`src/rtl/reset_sequencer_if.sv`:
```
// Reset sequencer side-band bundle: lock/reset requests in, ordered resets and status out.
interface reset_sequencer_if;
  logic       pll_locked;
  logic       button_reset;
  logic       sw_reset_req;
  logic       cause_clear;
  logic       periph_rst;
  logic       cpu_rst;
  logic       ready;
  logic [2:0] reset_cause;
  logic [7:0] reset_count;

  modport master (
    output pll_locked, button_reset, sw_reset_req, cause_clear,
    input  periph_rst, cpu_rst, ready, reset_cause, reset_count
  );

  modport slave (
    input  pll_locked, button_reset, sw_reset_req, cause_clear,
    output periph_rst, cpu_rst, ready, reset_cause, reset_count
  );
endinterface

```
`src/rtl/reset_sequencer.sv`:
```
// CPU-domain reset owner: waits for stable PLL lock, releases peripherals then CPU,
// and records why the last reset happened.
module reset_sequencer #(
  parameter int LOCK_STABLE_CYCLES = 1024,
  parameter int PERIPH_LEAD_CYCLES = 8,
  parameter int HOLD_CYCLES        = 16,
  parameter int SYNC_STAGES        = 2,
  parameter int CNT_WIDTH          = 16
) (
  input  logic              clk,
  input  logic              rst_n,
  reset_sequencer_if.slave  bus
);

  typedef enum logic [1:0] {WAIT_LOCK, PERIPH_REL, RUN, HOLD} state_t;

  localparam logic [CNT_WIDTH-1:0] LOCK_LAST = CNT_WIDTH'(LOCK_STABLE_CYCLES - 1);
  localparam logic [CNT_WIDTH-1:0] LEAD_LAST = CNT_WIDTH'(PERIPH_LEAD_CYCLES - 1);
  localparam logic [CNT_WIDTH-1:0] HOLD_LAST = CNT_WIDTH'(HOLD_CYCLES - 1);
  localparam logic [CNT_WIDTH-1:0] CNT_ONE   = CNT_WIDTH'(1);

  state_t                 state, state_d;
  logic [CNT_WIDTH-1:0]   cnt, cnt_d;
  logic [SYNC_STAGES-1:0] sync_q;
  logic                   lock_s;
  logic                   periph_q, periph_d;
  logic                   cpu_q, cpu_d;
  logic                   ready_q, ready_d;
  logic [2:0]             cause_q, cause_d;
  logic [7:0]             count_q, count_d;
  logic [2:0]             evt_bits;
  logic                   evt;

  always_ff @(posedge clk or negedge rst_n) begin
    if (!rst_n) sync_q <= '0;
    else        sync_q <= {sync_q[SYNC_STAGES-2:0], bus.pll_locked};
  end

  assign lock_s   = sync_q[SYNC_STAGES-1];
  // Bit order matches reset_cause: {sw, button, lock_loss}.
  assign evt_bits = {bus.sw_reset_req, bus.button_reset, ~lock_s};
  assign evt      = |evt_bits;

  always_comb begin
    state_d = state;
    cnt_d   = cnt;
    cause_d = bus.cause_clear ? 3'b000 : cause_q;
    count_d = count_q;
    case (state)
      WAIT_LOCK: begin
        if (!lock_s) begin
          cnt_d = '0;
        end else if (cnt == LOCK_LAST) begin
          state_d = PERIPH_REL;
          cnt_d   = '0;
        end else begin
          cnt_d = cnt + CNT_ONE;
        end
      end
      PERIPH_REL, RUN: begin
        if (evt) begin
          state_d = HOLD;
          cnt_d   = '0;
          cause_d = cause_d | evt_bits;
          if (count_q != 8'hFF) count_d = count_q + 8'd1;
        end else if (state == PERIPH_REL) begin
          if (cnt == LEAD_LAST) begin
            state_d = RUN;
            cnt_d   = '0;
          end else begin
            cnt_d = cnt + CNT_ONE;
          end
        end
      end
      HOLD: begin
        // Further requests only stretch the hold; they are not new reset events.
        if (bus.button_reset || bus.sw_reset_req) begin
          cnt_d = '0;
        end else if (cnt == HOLD_LAST) begin
          state_d = WAIT_LOCK;
          cnt_d   = '0;
        end else begin
          cnt_d = cnt + CNT_ONE;
        end
      end
      default: begin
        state_d = WAIT_LOCK;
        cnt_d   = '0;
      end
    endcase
    periph_d = (state_d == WAIT_LOCK) || (state_d == HOLD);
    cpu_d    = (state_d != RUN);
    ready_d  = (state_d == RUN);
  end

  always_ff @(posedge clk or negedge rst_n) begin
    if (!rst_n) begin
      state    <= WAIT_LOCK;
      cnt      <= '0;
      periph_q <= 1'b1;
      cpu_q    <= 1'b1;
      ready_q  <= 1'b0;
      cause_q  <= 3'b000;
      count_q  <= 8'd0;
    end else begin
      state    <= state_d;
      cnt      <= cnt_d;
      periph_q <= periph_d;
      cpu_q    <= cpu_d;
      ready_q  <= ready_d;
      cause_q  <= cause_d;
      count_q  <= count_d;
    end
  end

  assign bus.periph_rst  = periph_q;
  assign bus.cpu_rst     = cpu_q;
  assign bus.ready       = ready_q;
  assign bus.reset_cause = cause_q;
  assign bus.reset_count = count_q;

endmodule

```
`src/flat_wrapper.sv`:
```
// flat-port wrapper written by rule: the top's interface ports become plain ports
module reset_sequencer_flat 
#(
  parameter int LOCK_STABLE_CYCLES = 1024,
  parameter int PERIPH_LEAD_CYCLES = 8,
  parameter int HOLD_CYCLES        = 16,
  parameter int SYNC_STAGES        = 2,
  parameter int CNT_WIDTH          = 16
)
  (clk, rst_n, bus_pll_locked, bus_button_reset, bus_sw_reset_req, bus_cause_clear, bus_periph_rst, bus_cpu_rst, bus_ready, bus_reset_cause, bus_reset_count);
  reset_sequencer_if bus_i ();
  input  logic clk;
  input  logic rst_n;
  input wire logic [$bits(bus_i.pll_locked)-1:0] bus_pll_locked;
  input wire logic [$bits(bus_i.button_reset)-1:0] bus_button_reset;
  input wire logic [$bits(bus_i.sw_reset_req)-1:0] bus_sw_reset_req;
  input wire logic [$bits(bus_i.cause_clear)-1:0] bus_cause_clear;
  output wire logic [$bits(bus_i.periph_rst)-1:0] bus_periph_rst;
  output wire logic [$bits(bus_i.cpu_rst)-1:0] bus_cpu_rst;
  output wire logic [$bits(bus_i.ready)-1:0] bus_ready;
  output wire logic [$bits(bus_i.reset_cause)-1:0] bus_reset_cause;
  output wire logic [$bits(bus_i.reset_count)-1:0] bus_reset_count;
  assign bus_i.pll_locked = bus_pll_locked;
  assign bus_i.button_reset = bus_button_reset;
  assign bus_i.sw_reset_req = bus_sw_reset_req;
  assign bus_i.cause_clear = bus_cause_clear;
  assign bus_periph_rst = bus_i.periph_rst;
  assign bus_cpu_rst = bus_i.cpu_rst;
  assign bus_ready = bus_i.ready;
  assign bus_reset_cause = bus_i.reset_cause;
  assign bus_reset_count = bus_i.reset_count;
  reset_sequencer #(.LOCK_STABLE_CYCLES(LOCK_STABLE_CYCLES), .PERIPH_LEAD_CYCLES(PERIPH_LEAD_CYCLES), .HOLD_CYCLES(HOLD_CYCLES), .SYNC_STAGES(SYNC_STAGES), .CNT_WIDTH(CNT_WIDTH)) u_core (.clk(clk), .rst_n(rst_n), .bus(bus_i));
endmodule
```
`config.mk`:
```
export PLATFORM = asap7
export DESIGN_NAME = reset_sequencer_flat
export DESIGN_NICKNAME = d
export VERILOG_FILES = /design/src/rtl/reset_sequencer_if.sv /design/src/rtl/reset_sequencer.sv /design/src/flat_wrapper.sv
export SDC_FILE = /design/constraint.sdc
export NUM_CORES = 1
export LEC_CHECK = 0
export BUFFER_PORTS_ARGS = -buffer_cell BUFx2_ASAP7_75t_R
export CORE_ASPECT_RATIO = 0.5
export CORE_MARGIN = 1.5
export CORE_UTILIZATION = 38
export CORNER = TC
export CTS_CLUSTER_DIAMETER = 5
export DETAILED_ROUTE_END_ITERATION = 16
export SLEW_MARGIN = 25
export SYNTH_ARGS = -nofsm -noshare
export SYNTH_HDL_FRONTEND = slang
export SYNTH_SLANG_ARGS = --single-unit
```
`constraint.sdc`:
```
# times in ps, capacitances in fF
create_clock -name clk -period 661 [get_ports clk]
set_input_delay 33.05 -clock clk [delete_from_list [all_inputs] [get_ports clk]]
set_output_delay 33.05 -clock clk [all_outputs]
set_load 1 [all_outputs]
```
==> results of run 1 <==
area by class of cell:
cell class | count | share of cell area (%)
Tie cell | 34 | 4.89
Multi-Input combinational cell | 105 | 37.2
Tap cell | 42 | 4.02
Timing Repair Buffer | 21 | 5.03
Sequential cell | 34 | 42.3
Clock buffer | 7 | 2.92
Inverter | 23 | 3.30
Clock inverter | 1 | 0.287
per-stage QoR:
stage	total power [mW]	worst slack [ps]
global route	0.0947	320
floorplan	0.0438	346
global placement	0.0457	338
CTS	0.0923	329
finish	0.0916	329
detailed placement	0.0457	335
cells by family after synthesis:
family          after synthesis
compound gates               22
xor+xnor                     11
buf+inv                      29
flops                        34
other cells                   1
simple gates                 72
power groups by stage:
stage | sequential, mW | clock, mW | combinational, mW
finish | 0.0391 | 0.0468 | 0.00567
global route | 0.0391 | 0.0494 | 0.00620
CTS | 0.0391 | 0.0476 | 0.00567
detailed placement | 0.0403 | 0 | 0.00546
global placement | 0.0402 | 0 | 0.00542
floorplan | 0.0399 | 0 | 0.00387
layer usage:
layer	wire, um	up-vias	part of all wire (%)
M4	41	17	9.8
M7	0	-	0
M5	10	0	2.4
M3	191	76	45
M6	0	0	0
M1	-	645	-
M2	176	911	42
sequential cells by signal, indices dropped and copies added (netlist names):
signal and flops:
u_core.sync_q 2, u_core.bus.periph_rst 1, u_core.bus.ready 1, u_core.bus.reset_count 8
u_core.cnt 16, u_core.bus.reset_cause 3, u_core.state 2, u_core.bus.cpu_rst 1
cells in the final DEF (no fill, tap or decap), types with 2 or more instances in the layout:
cell	instances
TIEHIx1	34
OR4x1	5
AND2x2	9
AND3x1	12
OAI21x1	6
NAND3x1	2
AO22x1	3
OR5x1	3
INVx1	23
XNOR2x2	6
AO21x1	7
NAND2x1	13
OR2x2	2
BUFx4	5
NOR2x1	5
OR3x1	8
DFFASRHQNx1	34
NOR3x1	2
AND4x1	5
AND5x1	2
BUFx2	21
OA211x2	3
XOR2x2	5
critical path, cell delays in order (launching register included):
cell and delay [ps]:
DFFASRHQNx1 81, OR5x1 68, OR5x1 63, OR4x1 47, XOR2x2 37, AND2x4 18
path summary, 6_finish.rpt:
kind / to / cells past startpoint / slack, ps / startpoint
worst max-delay path: u_core.cnt[15] / 5 / 329 / u_core.cnt[7]
worst min-delay path: u_core.bus.ready / 1 / -2 / rst_n
worst max register to register: u_core.cnt[15] / 5 / 329 / u_core.cnt[7]
worst min register to register: u_core.sync_q[1] / 1 / 47 / u_core.sync_q[0]
max in group asynchronous: u_core.bus.periph_rst / 1 / 593 / rst_n
min in group clk: u_core.bus.reset_cause[2] / 2 / 3 / bus_sw_reset_req
==> results.json, run 1 <==
{
  "outcome": "finished, violations left",
  "violations": "hold timing",
  "hp-class": "in2async",
  "globalplace.congestion": 0.525,
  "stdcell_area_sq_um": 30.4,
  "p_switching_mw": 0.0261,
  "tightest_slew_ps": 158,
  "hold_buffers": 2,
  "cts-root-buf": "BUFx4",
  "vias": 1649,
  "grt_pass1_vias": 1509,
  "yosysWarningCount": 1,
  "crit_path_max_fanout": 6,
  "leakage_nw": 22.9,
  "cts-resized-gates": 0,
  "h-tree-depth": 2,
  "clockBufferDepth": 2,
  "min_period_over_period_pct": 50.2,
  "ant_nets": 0,
  "fmax_mhz": 3010,
  "end_kind": "flip-flop",
  "drt_first_iter_violations": 49,
  "m2_usage_pct": 10.3,
  "dp.cells": 257,
  "m3_usage_pct": 7.65,
  "antenna_cells": 0,
  "wl_um": 420,
  "vdd_drop_max_v": 0.00115,
  "start_util_pct": 39.1,
  "synth-seq-area-share_pct": 50.1,
  "syn_inst": 169,
  "slew_viol_final": 0,
  "finish.utilization_pct": 46.2,
  "numPortBuffers": 19,
  "setup_tns_ps": 0,
  "synthAdderAreaFrac_pct": 0,
  "p_comb_share_pct": 6.2,
  "cts_setup_buffers": 0,
  "synth_compound_area_share_pct": 9.91,
  "synth.most_common_cell": "DFFASRHQNx1",
  "critPathKind": "reg2reg",
  "cts.sinks": 34,
  "layout.nets": 230,
  "clk_latency_ps": 55,
  "core_area_sq_um": 65.8,
  "async_reset_ff_share_pct": 100,
  "power_density_nw_per_um2": 3010,
  "path_clk_slew_ps": 22,
  "cp.arrival_ps": 370,
  "ys_ff_latch": 34,
  "final_cells": 267,
  "yosysTopAreaCellShare_pct": 50.1,
  "numCtsBuffers": 5,
  "timing.hold.ws_ps": -2.05,
  "die_h_um": 8.82,
  "rsz0062_at_grt": "false",
  "synth_xor_area_share_pct": 6.85,
  "busiest_layer": "M2",
  "drt_first_pass_iters": 2,
  "setup_viol": 0,
  "drcViolationCount": 0,
  "place_hpwl_um": 313,
  "fin_skew_ps": 3.39,
  "finalCriticalPeriod_ps": 332,
  "tritoncts": "built",
  "dieArea_sq_um": 129,
  "worstPathRequired_ps": 699,
  "swShare_pct": 28.5,
  "slew_headroom_pct": 50.6,
  "synthesis.area_sq_um": 25.7,
  "cp-start-kind": "flip-flop",
  "drive_gt1_share_pct": 26.2,
  "placed_cell_area_sq_um": 29.3,
  "register_area_sq_um": 12.9,
  "row_count": 21,
  "ys.flop_type": "DFFASRHQNx1",
  "grt_use_total_pct": 4.35,
  "area_delta_synth_final_pct": 18.2,
  "vias_per_cell": 6.18,
  "pwr-share-seq_pct": 42.6,
  "synth_comb_area_leader": "simple AND/OR/NAND/NOR gates",
  "grt_pass1_wl_um": 729,
  "synth_commonest_cells": "DFFASRHQNx1, INVx1, NAND2x1",
  "yosys.area.top_type": "DFFASRHQNx1",
  "clockPowerShare_pct": 51.2,
  "grt_util_m4_pct": 2.00,
  "yosys.area_share.simple_pct": 27.2,
  "p_int_mw": 0.0655,
  "grt.overflow.total": 0,
  "synth_cell_types": 30,
  "fillers": 347,
  "avgSynthCellArea_sq_um": 0.152,
  "fp.dieW_um": 14.6,
  "cap_violations": 0,
  "multi_input_area_sq_um": 11.3,
  "grt_max_degree": 35,
  "synthTopCellsByArea": "DFFASRHQNx1, NAND2x1, AND3x1, INVx1, XNOR2x2",
  "wire_per_inst_um": 1.57,
  "hold_violations": 1,
  "io_pins": 20
}
No activity file was read; power rests on OpenSTA's default activity.
==> run 2: changes to the inputs <==
--- a/config.mk
+++ b/config.mk
@@ -5,6 +5,7 @@
 export SDC_FILE = /design/constraint.sdc
 export NUM_CORES = 1
 export LEC_CHECK = 0
+export ABC_AREA = 1
 export BUFFER_PORTS_ARGS = -buffer_cell BUFx2_ASAP7_75t_R
 export CORE_ASPECT_RATIO = 0.5
 export CORE_MARGIN = 1.5
==> constraint.sdc (replaced) <==
# times in ps, capacitances in fF
create_clock -name clk -period 300 [get_ports clk]
set_input_delay 15 -clock clk [delete_from_list [all_inputs] [get_ports clk]]
set_output_delay 15 -clock clk [all_outputs]
set_load 1 [all_outputs]
==> results.json, run 2 <==
{
  "outcome": "finished, violations left",
  "violations": "hold timing",
  "min_period_over_period_pct": 95.2,
  "crit_path_max_fanout": 7,
  "async_reset_ff_share_pct": 100,
  "fp.dieW_um": 15.6,
  "cp.arrival_ps": 326,
  "drcViolationCount": 0,
  "drive_gt1_share_pct": 32.5,
  "cts-resized-gates": 0,
  "synth_comb_area_leader": "simple AND/OR/NAND/NOR gates",
  "synth_xor_area_share_pct": 3.71,
  "path_clk_slew_ps": 22,
  "p_total_mw": 0.193,
  "largest-register": "u_core.cnt",
  "critPathTopFamily": "simple AND/OR/NAND/NOR gates",
  "placed_cell_area_sq_um": 34.5,
  "wire_per_inst_um": 1.45,
  "synth-seq-area-share_pct": 42.6,
  "numCtsBuffers": 5,
  "rsz0062_at_grt": "false",
  "end_kind": "flip-flop",
  "tightest_slew_ps": 158,
  "fin_skew_ps": 3.81,
  "r2r-start": "u_core.cnt[2]",
  "h-tree-depth": 2,
  "largest_reg_flops": 16,
  "antenna_cells": 0,
  "yosys.area.top_type": "DFFASRHQNx1",
  "vdd_drop_max_v": 0.00290,
  "synth_commonest_cells": "DFFASRHQNx1, NAND2x1, INVx1",
  "io_pins": 20,
  "core_area_sq_um": 74.7,
  "avgSynthCellArea_sq_um": 0.142,
  "fin_ws_ps": 14.3,
  "slew_viol_final": 0,
  "grt_pass1_wl_um": 812,
  "synthesis.area_sq_um": 30.3,
  "ys.flop_type": "DFFASRHQNx1",
  "dr_wl_m4_um": 30,
  "globalplace.congestion": 0.533,
  "cp-start-kind": "flip-flop",
  "slew_headroom_pct": 50.5,
  "place_hpwl_um": 378,
  "cap_violations": 0,
  "tritoncts": "built",
  "grt_max_degree": 35,
  "die_h_um": 9.31,
  "layout.nets": 294,
  "cts-root-buf": "BUFx4",
  "timing.hold.ws_ps": -2.59,
  "synth_cell_types": 27,
  "row_count": 22,
  "synth.most_common_cell": "DFFASRHQNx1",
  "synthTopCellsByArea": "DFFASRHQNx1, NAND2x1, NOR2x1, INVx1, AND2x2",
  "cpMostUsedCell": "NOR2x1",
  "grt_pass1_vias": 1753,
  "power_density_nw_per_um2": 5310,
  "clockBufferDepth": 2,
  "synthAdderAreaFrac_pct": 0,
  "yosysTopAreaCellShare_pct": 42.6,
  "yosys.area_share.simple_pct": 38.1,
  "slowest_delay_ps": 73,
  "crit_slowest_cell": "DFFASRHQNx1",
  "crit_buf_inv": 1,
  "wl_um": 482,
  "finish.utilization_pct": 48.5,
  "start_util_pct": 40.5,
  "m3_length_um": 224,
  "yosysWarningCount": 1,
  "fmax_mhz": 3500,
  "clk_latency_ps": 56,
  "ys_ff_latch": 34,
  "hp-class": "in2async",
  "syn_inst": 213,
  "cts.sinks": 34,
  "wl_m2_um": 208,
  "drt_first_iter_violations": 37,
  "startpoint": "u_core.cnt[2]",
  "vias": 1914,
  "hold_violations": 3,
  "dieArea_sq_um": 145,
  "final_cells": 333,
  "synth_compound_area_share_pct": 8.58,
  "numPortBuffers": 19,
  "area_delta_synth_final_pct": 19.9,
  "critPathKind": "reg2reg",
  "final_cell_mix": "DFFASRHQNx1, TIEHIx1, NAND2x1, BUFx2, INVx1",
  "setup_tns_ps": 0,
  "crit_chain": "NOR2x1 > NAND2x2 > NOR2x1 > AOI21x1 > NOR2x1 > NAND2x2 > BUFx3 > AND3x2",
  "setup_viol": 0,
  "leakage_nw": 29.4,
  "stdcell_area_sq_um": 36.3,
  "grt_use_total_pct": 4.28,
  "drt_first_pass_iters": 2,
  "ant_nets": 0,
  "grt.overflow.total": 0,
  "vias_per_cell": 5.75,
  "post-place-ws_ps": 13.1,
  "dp.cells": 313,
  "finalCriticalPeriod_ps": 286,
  "worstPathRequired_ps": 341
}
==> run 2: cells by family (layout without fill, tap and decap cells) <==
logic type	count (synthesis)	after routing
AO/OA/AOI/OAI	23	23
AND/OR/NAND/NOR	110	110
XOR/XNOR	7	7
flip-flops	34	34
buffers and inverters	38	81
other	1	34
==> run 2: final timing paths <==
check / to / slack (ps) / depth (start not counted)
setup / recovery: u_core.cnt[4] / 14 / 8
hold / removal: u_core.bus.reset_count[6] / -3 / 2
setup reg to reg: u_core.cnt[4] / 14 / 8
hold reg to reg: u_core.sync_q[1] / 47 / 1
max in group asynchronous: u_core.bus.periph_rst / 231 / 2
min in group clk: u_core.bus.reset_cause[0] / 3 / 4
==> run 2: power breakdown <==
group / switching (mW) / internal (mW) / leakage (nW) / total [mW]
sequential: 0.000673 / 0.0862 / 5.47 / 0.0869
combinational: 0.0102 / 0.00435 / 23.0 / 0.0146
clock: 0.0472 / 0.0439 / 0.989 / 0.0911
==> run 2: layer usage <==
metal	vias up	GRT usage, %	part of all wire (%)
M1	769	-	-
M2	1069	9.52	43
M7	-	0	0
M3	57	7.93	46
M5	0	1.63	3.7
M6	0	0	0
M4	19	1.93	6.2
==> run 2: final cells by class <==
type | instances | area [sq um]
Tie cell | 34 | 1.49
Tap cell | 44 | 1.28
Clock buffer | 6 | 0.685
Multi-Input combinational cell | 140 | 15.2
Fill cell | 399 | 38.5
Sequential cell | 34 | 12.9
Clock inverter | 2 | 0.146
Timing Repair Buffer | 38 | 2.89
Inverter | 35 | 1.65
==> run 2: repair_timing <==
item	CTS	global route
setup buffers	0	1
hold endpoints to repair	36	0
endpoints found under the setup margin	0	2
hold buffers	11	0
